$ cat config.mk
export PLATFORM = ihp-sg13g2
export DESIGN_NAME = inst_loader
export DESIGN_NICKNAME = d
export VERILOG_FILES = /design/src/rtl/inst_loader.sv
export SDC_FILE = /design/constraint.sdc
export NUM_CORES = 1
export LEC_CHECK = 0
export BUFFER_PORTS_ARGS = -buffer_cell sg13g2_buf_4
export CAP_MARGIN = 5
export CORE_ASPECT_RATIO = 2
export CORE_MARGIN = 20
export CORE_UTILIZATION = 59
export DETAILED_ROUTE_END_ITERATION = 7
export PLACE_DENSITY = 0.86
export SLEW_MARGIN = 20
export SYNTH_ARGS = -nofsm -noshare
export SYNTH_HDL_FRONTEND = slang
export SYNTH_SLANG_ARGS = --single-unit
$ cat constraint.sdc
create_clock -name clk -period 3.3 [get_ports clk]
set_input_delay 0.99 -clock clk [delete_from_list [all_inputs] [get_ports clk]]
set_output_delay 0.99 -clock clk [all_outputs]
set_load 0.05 [all_outputs]
$ cat src/rtl/inst_loader.sv
// Byte-serial program loader: assembles little-endian words from a byte
// stream and strobes them into instruction memory while holding the CPU.
module inst_loader #(
   parameter int MEM_WORDS = 16,
   parameter int CNT_W     = 5
) (
   input  logic             clk,
   input  logic             rst,
   input  logic             start,
   input  logic [CNT_W-1:0] num_words,
   input  logic             byte_valid,
   input  logic [7:0]       byte_data,
   output logic             byte_ready,
   output logic             write_enable,
   output logic [31:0]      tb_addr,
   output logic [31:0]      tb_inst,
   output logic             cpu_hold,
   output logic             done,
   output logic             error
);

   typedef enum logic [1:0] {
      IDLE,
      RECV,
      WRITE,
      DONE
   } state_t;

   localparam logic [CNT_W-1:0] MAX_N = CNT_W'(MEM_WORDS);

   state_t           state_q, state_d;
   logic [CNT_W-1:0] num_q, num_d;
   logic [CNT_W-1:0] idx_q, idx_d;
   logic [1:0]       bcnt_q, bcnt_d;
   logic [23:0]      asm_q, asm_d;
   logic [31:0]      addr_q, addr_d;
   logic [31:0]      inst_q, inst_d;
   logic             err_q, err_d;

   always_ff @(posedge clk) begin
      if (rst) begin
         state_q <= IDLE;
         num_q   <= '0;
         idx_q   <= '0;
         bcnt_q  <= '0;
         asm_q   <= '0;
         addr_q  <= '0;
         inst_q  <= '0;
         err_q   <= 1'b0;
      end else begin
         state_q <= state_d;
         num_q   <= num_d;
         idx_q   <= idx_d;
         bcnt_q  <= bcnt_d;
         asm_q   <= asm_d;
         addr_q  <= addr_d;
         inst_q  <= inst_d;
         err_q   <= err_d;
      end
   end

   always_comb begin
      state_d      = state_q;
      num_d        = num_q;
      idx_d        = idx_q;
      bcnt_d       = bcnt_q;
      asm_d        = asm_q;
      addr_d       = addr_q;
      inst_d       = inst_q;
      err_d        = err_q;
      byte_ready   = 1'b0;
      write_enable = 1'b0;
      cpu_hold     = 1'b0;

      unique case (state_q)
         IDLE, DONE: begin
            if (start) begin
               if (num_words == '0) begin
                  state_d = DONE;
                  err_d   = 1'b0;
               end else if (num_words > MAX_N) begin
                  state_d = DONE;
                  err_d   = 1'b1;
               end else begin
                  state_d = RECV;
                  num_d   = num_words;
                  idx_d   = '0;
                  bcnt_d  = '0;
                  err_d   = 1'b0;
               end
            end
         end
         RECV: begin
            byte_ready = 1'b1;
            cpu_hold   = 1'b1;
            if (byte_valid) begin
               bcnt_d = bcnt_q + 2'd1;
               // Last byte goes straight into the output word with the
               // three buffered ones so tb_inst only changes on WRITE entry.
               if (bcnt_q == 2'd3) begin
                  inst_d  = {byte_data, asm_q};
                  addr_d  = {{(30-CNT_W){1'b0}}, idx_q, 2'b00};
                  state_d = WRITE;
               end else begin
                  asm_d[8*bcnt_q +: 8] = byte_data;
               end
            end
         end
         WRITE: begin
            write_enable = 1'b1;
            cpu_hold     = 1'b1;
            idx_d        = idx_q + CNT_W'(1);
            bcnt_d       = '0;
            if (idx_q + CNT_W'(1) == num_q) begin
               state_d = DONE;
            end else begin
               state_d = RECV;
            end
         end
         default: state_d = IDLE;
      endcase
   end

   assign tb_addr = addr_q;
   assign tb_inst = inst_q;
   assign done    = (state_q == DONE) && !err_q;
   assign error   = err_q;

endmodule
==> out/metrics.csv, run 1 <==
stage,metric,value,unit
run_status,outcome,"complete, but fails checks",
run_status,violated checks,fanout limit,
routing,DRT iter0 DRCs,263,
sta,"Slew Viols, Final",0,
routing,vias per cell,5.525,
placed_design,GP Congestion,0.5578,
clock_network,CTS sink count,76,
critical_path,CP Class,reg2out,
placed_design,dpl ws,1.145,ns
routing,drc violations,0,
critical_path,Crit path max-delay family,buffers and inverters,
flow_run,max cap viols,0,
placed_design,placed cells,545,
global_route,first-pass GRT wire length,21280,µm
final_layout,combined area of the multi-input logic cells,0.002408,mm²
sta,Setup Skew,0.005541,ns
critical_path,WP data arrival,1.05,ns
clock_network,post-cts hold buffer count,0,
global_route,vias in the first global route,3014,
global_route,GRT overflow,0,
synthesis,"Top FF cell, synth",dfrbpq_1,
clock_network,worst skew pair latency,0.29,ns
clock_network,Post-CTS Resized,0,
final_layout,# diodes,0,
synthesis,"Seq/Total Area, Yosys",0.5664,
final_layout,Nets,581,
synthesis,top post-synthesis cells by count,"108 x nand2_1, 76 x a21oi_1, 76 x dfrbpq_1",
critical_path,Worst setup SP type,flip-flop,
final_layout,post-route insts no fill,566,
clock_network,CTS tree,built,
placed_design,PortBufs,58,
floorplanning,core area,0.01069,mm²
synthesis,ranking of synthesized cells by area,"dfrbpq_1 57%, nand2_1 12%, a21oi_1 10%, buf_1 4.9%, nand2b_1 3.7%",
floorplanning,DIE AREA,0.02170,mm²
sta,setup TNS,0,ns
global_route,initial antenna violation count,0,
floorplanning,IO Count,86,
sta,Worst Max-Slew Pin Slew,0.2474,ns
floorplanning,height of the die,189.3,µm
global_route,total track usage,0.09025,
critical_path,Max stage delay on crit path,0.23,ns
critical_path,Critical-path top delay cell,dfrbpq_1,
clock_network,H-tree Lvls,4,
sta,Rel. slew slack,0.9013,
placed_design,DP HPWL,10350,µm
min_path,Hold Path Class,reg2reg,
critical_path,CP Cell Sequence,nand2b_2 -> inv_1 -> buf_4,
routing,Detail Route Antenna Nets,0,
synthesis,Synth top area share,0.5664,
sta,final hold violations,0,
critical_path,Buf/Inv on CP,2,
final_layout,Reg area,0.003723,mm²
floorplanning,chip width,114.6,µm
synthesis,library cells used by synthesis,31,
routing,Routed WL per cell,23.69,µm
final_layout,share of layout cells above drive strength 1,0.1449,
clock_network,clock root cell,buf_8,
clock_network,Num CTS Buffers,17,
sta,final setup vio count,0,
clock_network,Clock transition at path regs,0.03,ns
clock_network,Post-CTS Setup Inserts,0,
synthesis,Syn Area/Cell,16.23,µm²
synthesis,most common cell in the synthesized netlist,nand2_1,
power_and_ir_drop,leakage power,183.2,nW
global_route,largest net degree at the start of global routing,17,
final_layout,Layout area overhead,33.15,%
routing,DR pass1 iterations,4,
sta,fin crit period,2.038,ns
clock_network,Clock Path Buffers,2,
routing,total number of vias,3127,
synthesis,number of synthesis warnings,1,
floorplanning,number of well taps,0,
power_and_ir_drop,Final Power,2.425,mW
floorplanning,Rows,38,
critical_path,capturing element type of the critical path,output pin,
floorplanning,Starting Density,0.6151,
sta,"Period Utilization, post-route",0.6175,
power_and_ir_drop,PD cells,277.0,mW/mm²
sta,worst setup margin,1.262,ns
final_layout,FILL cells,417,
power_and_ir_drop,Peak VDD IR,3749,µV
synthesis,Synth Register Bits,76,
synthesis,area of the mapped netlist,0.006574,mm²
sta,max-fanout violation count,1,
critical_path,worst endpoint required time,2.31,ns
sta,Highest Clock Rate,490.7,MHz
critical_path,Crit Path Max Fanout,8,
routing,Routed WL,13410,µm
synthesis,Post-Synthesis Cells,405,
sta,RSZ-0062 raised after global routing,no,
synthesis,"area leader, netlist",dfrbpq_1,
[layer usage]
layer   part of all wire  GRT usage  routed length [µm]  vias to the layer above
Metal1                 -          -                   -                     1597
Metal2              0.60     0.2633                8055                     1422
Metal3              0.35     0.1124                4705                      108
Metal4             0.048          0                 650                        0
Metal5                 0          0                   0                        -
[logic make-up (layout without fill, tap and decap cells)]
| group | count (synthesis) | after routing | share of synthesized area |
|---|---|---|---|
| other | 2 | 103 | 0.002208 |
| DFF | 76 | 76 | 0.5664 |
| and+or+nand+nor | 169 | 169 | 0.2147 |
| AOI/OAI and AO/OA | 90 | 90 | 0.1250 |
| muxes | 4 | 4 | 0.01104 |
| xor gates and xnor gates | 7 | 7 | 0.01546 |
| buffers and inverters | 57 | 117 | 0.06514 |
[cell usage in the layout (no fill, tap or decap)]
cell,n
buf_1,30
tiehi,76
tielo,27
inv_1,12
and3_1,1
or4_1,2
and4_1,1
nand3b_1,3
a21oi_1,76
nor4_2,1
nand2_1,108
nor3_2,4
buf_4,58
or2_1,2
or3_1,1
nand3_1,2
xnor2_1,5
nand4_1,3
nand2b_1,27
o21ai_1,11
dfrbpq_1,76
mux2_1,4
nand2_2,1
nor2b_1,1
xor2_1,2
buf_16,16
nand2b_2,1
a22oi_1,3
buf_8,1
nor3_1,3
nor2_1,8
[registers in the layout, indices dropped and copies added (netlist names)]
signal	count
error	1
asm_q	24
idx_q	5
num_q	5
bcnt_q	2
state_q	2
tb_addr	5
tb_inst	32
[worst register-to-register path, delay by kind of cell (launching register included)]
kind	cells	stage delay, ns
AOI/OAI and AO/OA	1	0.09
DFF	1	0.26
and+or+nand+nor	3	0.51
buffers and inverters	2	0.43
[through the flow]
stage / hold slack (ns) / area [µm²] / utilization
final: 0.2942 / 8753 / 0.8190
after global routing: 0.3066 / 8753 / 0.8190
after CTS: 0.2918 / 8753 / 0.8190
after detailed placement: 0.2877 / 7982 / 0.7469
after global placement: 0.2797 / 7982 / 0.7469
after floorplan: 0.2736 / 7307 / -
[layout make-up]
type,instances,area share
inverter,8,0.004975
multi-input combinational,270,0.2751
clock buffer,17,0.08561
clock inverter,4,0.002488
tie,103,0.08541
timing repair buffer,88,0.1211
sequential,76,0.4254
[path summary, 6_finish.rpt]
kind | start | to | slack (ns) | cells past startpoint
setup / recovery | state_q[0]$_SDFFE_PP0P_ | write_enable | 1.26 | 3
hold / removal | idx_q[0]$_SDFFE_PP0P_ | tb_addr[2]$_SDFFE_PP0P_ | 0.29 | 2
setup reg to reg | bcnt_q[0]$_SDFFE_PP0P_ | tb_inst[8]$_SDFFE_PP0P_ | 1.87 | 6
hold reg to reg | idx_q[0]$_SDFFE_PP0P_ | tb_addr[2]$_SDFFE_PP0P_ | 0.29 | 2
[power by group]
group | total, mW | internal (mW) | switching [mW]
combinational | 0.132 | 0.0353 | 0.0963
sequential | 1.27 | 1.27 | 0.00778
clock | 1.02 | 0.727 | 0.293
total | 2.42 | 2.03 | 0.397
(Power assumes the default switching activity.)
==> inputs of run 2 (changes only) <==
CORE_UTILIZATION = 49   (was 59)
PLACE_DENSITY = 0.75   (was 0.86)
clock period = 1.8 ns   (was 3.3 ns; I/O delays follow)
==> run 2 against run 1 <==
  * The run still ends with fanout limit unresolved
  * Via count decreased by 3.5%
  * Cell count increased by 0.88%
  * Non-clock buffer count increased by 5
  * Die area increased by 14%
  * Utilization decreased by 14 points
==> out/metrics.csv, run 2 (synthesized netlist as in run 1, its figures left out) <==
stage,metric,value,unit
sta,"Period Utilization, post-route",0.8616,
final_layout,post-route cell area,0.008805,mm²
clock_network,worst skew pair latency,0.30,ns
final_layout,share of layout cells above drive strength 1,0.1454,
global_route,vias in the first global route,2996,
clock_network,Post-CTS Setup Inserts,0,
final_layout,fin util,0.6797,
final_layout,# diodes,0,
floorplanning,Rows,42,
power_and_ir_drop,Peak VDD IR,4057,µV
floorplanning,IO Count,86,
routing,vias per cell,5.284,
min_path,Hold Path Class,reg2reg,
placed_design,DP Area,0.008034,mm²
clock_network,post-cts hold buffer count,0,
sta,final hold violations,0,
routing,total number of vias,3017,
global_route,total track usage,0.07618,
clock_network,CTS tree,built,
critical_path,cells on worst reg2reg path,7,
final_layout,Reg area,0.003723,mm²
power_and_ir_drop,sw power,737.8,µW
min_path,Worst Hold Endpoint,tb_inst[15]$_SDFFE_PP0P_,
power_and_ir_drop,P_int,3.719,mW
power_and_ir_drop,PD cells,506.2,mW/mm²
placed_design,GP Congestion,0.5434,
final_layout,most frequent cells in the layout,"108 x nand2_1, 76 x a21oi_1, 76 x dfrbpq_1, 76 x tiehi, 58 x buf_4",
clock_network,H-tree Lvls,4,
final_layout,post-route insts no fill,571,
clock_network,Post-CTS Resized,0,
placed_design,dpl ws,0.1493,ns
routing,drc violations,0,
sta,RSZ-0062 raised after global routing,no,
sta,Setup Skew,0.01044,ns
critical_path,Crit Path Max Fanout,8,
sta,Worst Max-Slew Pin Slew,0.2636,ns
routing,DR pass1 iterations,4,
sta,fin crit period,1.551,ns
placed_design,placed cells,550,
final_layout,Nets,586,
clock_network,Clock Path Buffers,2,
global_route,first-pass GRT wire length,20250,µm
sta,max-fanout violation count,1,
routing,DR WL Metal4,348,µm
critical_path,Critical R2R Capture,asm_q[12]$_SDFFE_PP0P_,
sta,Highest Clock Rate,644.8,MHz
clock_network,CTS sink count,76,
sta,final setup vio count,0,
global_route,GRT overflow,0,
routing,wire length on Metal2,8083,µm
sta,setup TNS,0,ns
run_status,violated checks,fanout limit,
sta,Rel. slew slack,0.8949,
floorplanning,Starting Density,0.5074,
critical_path,worst endpoint required time,1.26,ns
floorplanning,chip width,121.9,µm
critical_path,capturing element type of the critical path,output pin,
power_and_ir_drop,clock group share of total power,0.422,
floorplanning,height of the die,203.8,µm
global_route,initial antenna violation count,0,
critical_path,CP Class,reg2out,
power_and_ir_drop,Gate power share,0.054,
power_and_ir_drop,Final Power,4.457,mW
routing,Detail Route Antenna Nets,0,
power_and_ir_drop,switching portion of total power,0.1655,
placed_design,DP HPWL,10540,µm
final_layout,combined area of the multi-input logic cells,0.002408,mm²
sta,worst setup margin,0.2492,ns
routing,Routed WL,13080,µm
routing,DRT iter0 DRCs,165,
clock_network,Clock transition at path regs,0.03,ns
critical_path,WP data arrival,1.01,ns
critical_path,reg2reg start,state_q[0]$_SDFFE_PP0P_,
critical_path,Worst setup SP type,flip-flop,
routing,Routed WL per cell,22.91,µm
floorplanning,core area,0.01295,mm²
min_path,Worst Hold Depth,2,
final_layout,FILL cells,618,
run_status,outcome,"complete, but fails checks",
final_layout,"most common cell after layout, fill and taps aside",nand2_1,
power_and_ir_drop,leakage power,316.9,nW
min_path,hold path start,asm_q[15]$_SDFFE_PP0P_,
clock_network,Num CTS Buffers,17,
clock_network,clock root cell,buf_8,
final_layout,Layout area overhead,33.95,%
placed_design,PortBufs,58,
final_layout,number of flip-flops in the largest register,32,
global_route,largest net degree at the start of global routing,17,
critical_path,worst reg2reg setup slack,0.49,ns
sta,"Slew Viols, Final",0,
floorplanning,DIE AREA,0.02484,mm²
floorplanning,number of well taps,0,
routing,Metal3 WL,4650,µm
power_and_ir_drop,Seq pwr share,0.524,
flow_run,max cap viols,0,
sta,WHS,0.2917,ns
==> run 2: worst max-delay path by stage <==
| stage | cells past startpoint | start | end |
|---|---|---|---|
| finish | 3 | state_q[0]$_SDFFE_PP0P_ | write_enable |
| global route | 3 | state_q[0]$_SDFFE_PP0P_ | write_enable |
| CTS | 3 | state_q[0]$_SDFFE_PP0P_ | write_enable |
| detailed placement | 6 | num_words[3] | num_q[1]$_SDFFE_PP0P_ |
| global placement | 7 | byte_valid | tb_inst[28]$_SDFFE_PP0P_ |
| floorplan | 6 | num_words[3] | num_q[0]$_SDFFE_PP0P_ |
==> run 2: critical path, stage by stage, from the launching register on <==
cell      delay (ns)
dfrbpq_1        0.23
nand2b_2        0.20
inv_1           0.12
buf_4           0.16
==> run 2: routing by layer <==
| metal | part of all wire | GRT usage | vias up |
|---|---|---|---|
| Metal1 | - | - | 1601 |
| Metal2 | 0.62 | 0.2228 | 1351 |
| Metal3 | 0.36 | 0.09348 | 65 |
| Metal4 | 0.027 | 0.001107 | 0 |
| Metal5 | 0 | 0 | - |
==> run 2: cell type report <==
| class | count | area share |
|---|---|---|
| clock buffer | 17 | 0.08510 |
| clock inverter | 4 | 0.002473 |
| inverter | 8 | 0.004945 |
| multi-input combinational | 270 | 0.2734 |
| sequential | 76 | 0.4228 |
| tie | 103 | 0.08490 |
| timing repair buffer | 93 | 0.1263 |
==> run 2: power groups by stage <==
stage | sequential (mW) | combinational [mW] | clock, mW
floorplan | 2.35 | 0.180 | 0
global placement | 2.35 | 0.228 | 0
detailed placement | 2.35 | 0.232 | 0
CTS | 2.33 | 0.233 | 1.90
global route | 2.34 | 0.261 | 1.98
finish | 2.33 | 0.241 | 1.88
==> inputs of run 3 (changes only) <==
CORE_UTILIZATION = 59   (was 49)
PLACE_DENSITY = 0.86   (was 0.75)
clock period = 1.9 ns   (was 1.8 ns; I/O delays follow)
==> run 3 against run 2 <==
  * The flow still finishes with violations (fanout limit)
  * Clock skew is 0.00081 ns lower
  * Sequential share of layout area stayed put
  * Register-to-register slack better by 0.07 ns
  * Final area stayed put
  * Critical endpoint unchanged
  * Global-route usage is 1.4 points higher
  * Total power is 5.5% lower
==> out/metrics.csv, run 3 (synthesized netlist as in run 1, its figures left out) <==
stage,metric,value,unit
routing,vias per cell,5.464,
critical_path,Worst setup SP type,flip-flop,
final_layout,Layout area overhead,33.95,%
run_status,violated checks,fanout limit,
floorplanning,number of well taps,0,
final_layout,most frequent cells in the layout,"108 x nand2_1, 76 x a21oi_1, 76 x dfrbpq_1, 76 x tiehi, 58 x buf_4",
routing,DR pass1 iterations,4,
placed_design,placed cells,552,
clock_network,Clock Path Buffers,2,
clock_network,clock root cell,buf_8,
clock_network,CTS sink count,76,
power_and_ir_drop,Peak VDD IR,6819,µV
final_layout,post-route cell area,0.008805,mm²
final_layout,# diodes,0,
sta,Highest Clock Rate,638.6,MHz
placed_design,PortBufs,58,
placed_design,DP Area,0.008034,mm²
critical_path,capturing element type of the critical path,output pin,
clock_network,CTS tree,built,
floorplanning,Starting Density,0.6151,
sta,Worst Max-Slew Pin Slew,0.2724,ns
placed_design,DP HPWL,10610,µm
floorplanning,Rows,38,
global_route,first-pass GRT wire length,20890,µm
sta,Setup Skew,0.009630,ns
final_layout,Nets,588,
clock_network,post-cts hold buffer count,0,
clock_network,Post-CTS Resized,0,
routing,total number of vias,3131,
power_and_ir_drop,Final Power,4.212,mW
sta,final hold violations,0,
min_path,Hold Path Class,reg2reg,
final_layout,share of layout cells above drive strength 1,0.1449,
global_route,initial antenna violation count,0,
final_layout,"most common cell after layout, fill and taps aside",nand2_1,
routing,Routed WL per cell,23.51,µm
sta,setup TNS,0,ns
clock_network,H-tree Lvls,4,
sta,RSZ-0062 raised after global routing,no,
critical_path,CP Class,reg2out,
sta,"Period Utilization, post-route",0.8241,
global_route,vias in the first global route,3035,
clock_network,Post-CTS Setup Inserts,0,
routing,Routed WL,13470,µm
sta,Rel. slew slack,0.8914,
routing,Detail Route Antenna Nets,0,
clock_network,Num CTS Buffers,17,
sta,fin crit period,1.566,ns
critical_path,worst reg2reg setup slack,0.56,ns
flow_run,max cap viols,0,
placed_design,GP Congestion,0.5620,
global_route,total track usage,0.09016,
clock_network,worst skew pair latency,0.30,ns
critical_path,worst endpoint required time,1.33,ns
floorplanning,DIE AREA,0.02170,mm²
power_and_ir_drop,leakage power,183.6,nW
floorplanning,IO Count,86,
final_layout,post-route insts no fill,573,
critical_path,Crit Path Max Fanout,8,
routing,DRT iter0 DRCs,237,
floorplanning,height of the die,189.3,µm
sta,max-fanout violation count,1,
global_route,GRT overflow,0,
sta,"Slew Viols, Final",0,
clock_network,Clock transition at path regs,0.03,ns
final_layout,number of flip-flops in the largest register,32,
run_status,outcome,"complete, but fails checks",
sta,final setup vio count,0,
routing,drc violations,0,
critical_path,WP data arrival,1.00,ns
power_and_ir_drop,PD cells,478.4,mW/mm²
global_route,largest net degree at the start of global routing,17,
floorplanning,core area,0.01069,mm²
floorplanning,chip width,114.6,µm
-- run 3: worst max-delay path, cell delays in order, from the launching register on --
cell and delay, ns:
dfrbpq_1 0.23, nand2b_2 0.20, inv_1 0.12, buf_4 0.16
-- run 3: layout make-up --
type | instances | area [µm²]
repair buffers | 95 | 1112
tie cells | 103 | 747.5
clock inverters | 4 | 21.77
inverters | 8 | 43.55
fillers | 394 | 1882
clock buffers | 17 | 749.3
flip-flops and latches | 76 | 3723
multi-input cells | 270 | 2408
-- run 3: final timing paths --
kind | startpoint | end | cells past startpoint
setup / recovery | state_q[0]$_SDFFE_PP0P_ | write_enable | 3
hold / removal | asm_q[9]$_SDFFE_PP0P_ | tb_inst[9]$_SDFFE_PP0P_ | 2
setup reg to reg | state_q[0]$_SDFFE_PP0P_ | asm_q[11]$_SDFFE_PP0P_ | 7
hold reg to reg | asm_q[9]$_SDFFE_PP0P_ | tb_inst[9]$_SDFFE_PP0P_ | 2
-- run 3: layer usage --
layer   wire, µm  global-route usage  vias up  share of wire
Metal1         -                   -     1609              -
Metal2      7836              0.2656     1393           0.58
Metal3      4694              0.1084      127           0.35
Metal4       928            0.002134        2          0.069
Metal5        14                   0        -         0.0010
-- run 3: power by group --
part / switching, mW / total, mW / internal, mW
Sequential: 0.0135 / 2.21 / 2.20
Combinational: 0.166 / 0.228 / 0.0622
Clock: 0.509 / 1.77 / 1.26
-- run 3: per-stage QoR --
| stage | hold slack, ns | setup slack (ns) | util |
|---|---|---|---|
| after floorplan | 0.2736 | 0.4216 | - |
| after global placement | 0.2794 | 0.3100 | 0.7518 |
| after detailed placement | 0.2812 | 0.2342 | 0.7518 |
| after CTS | 0.2894 | 0.3245 | 0.8239 |
| after global routing | 0.2981 | 0.2782 | 0.8239 |
| final | 0.2927 | 0.3341 | 0.8239 |
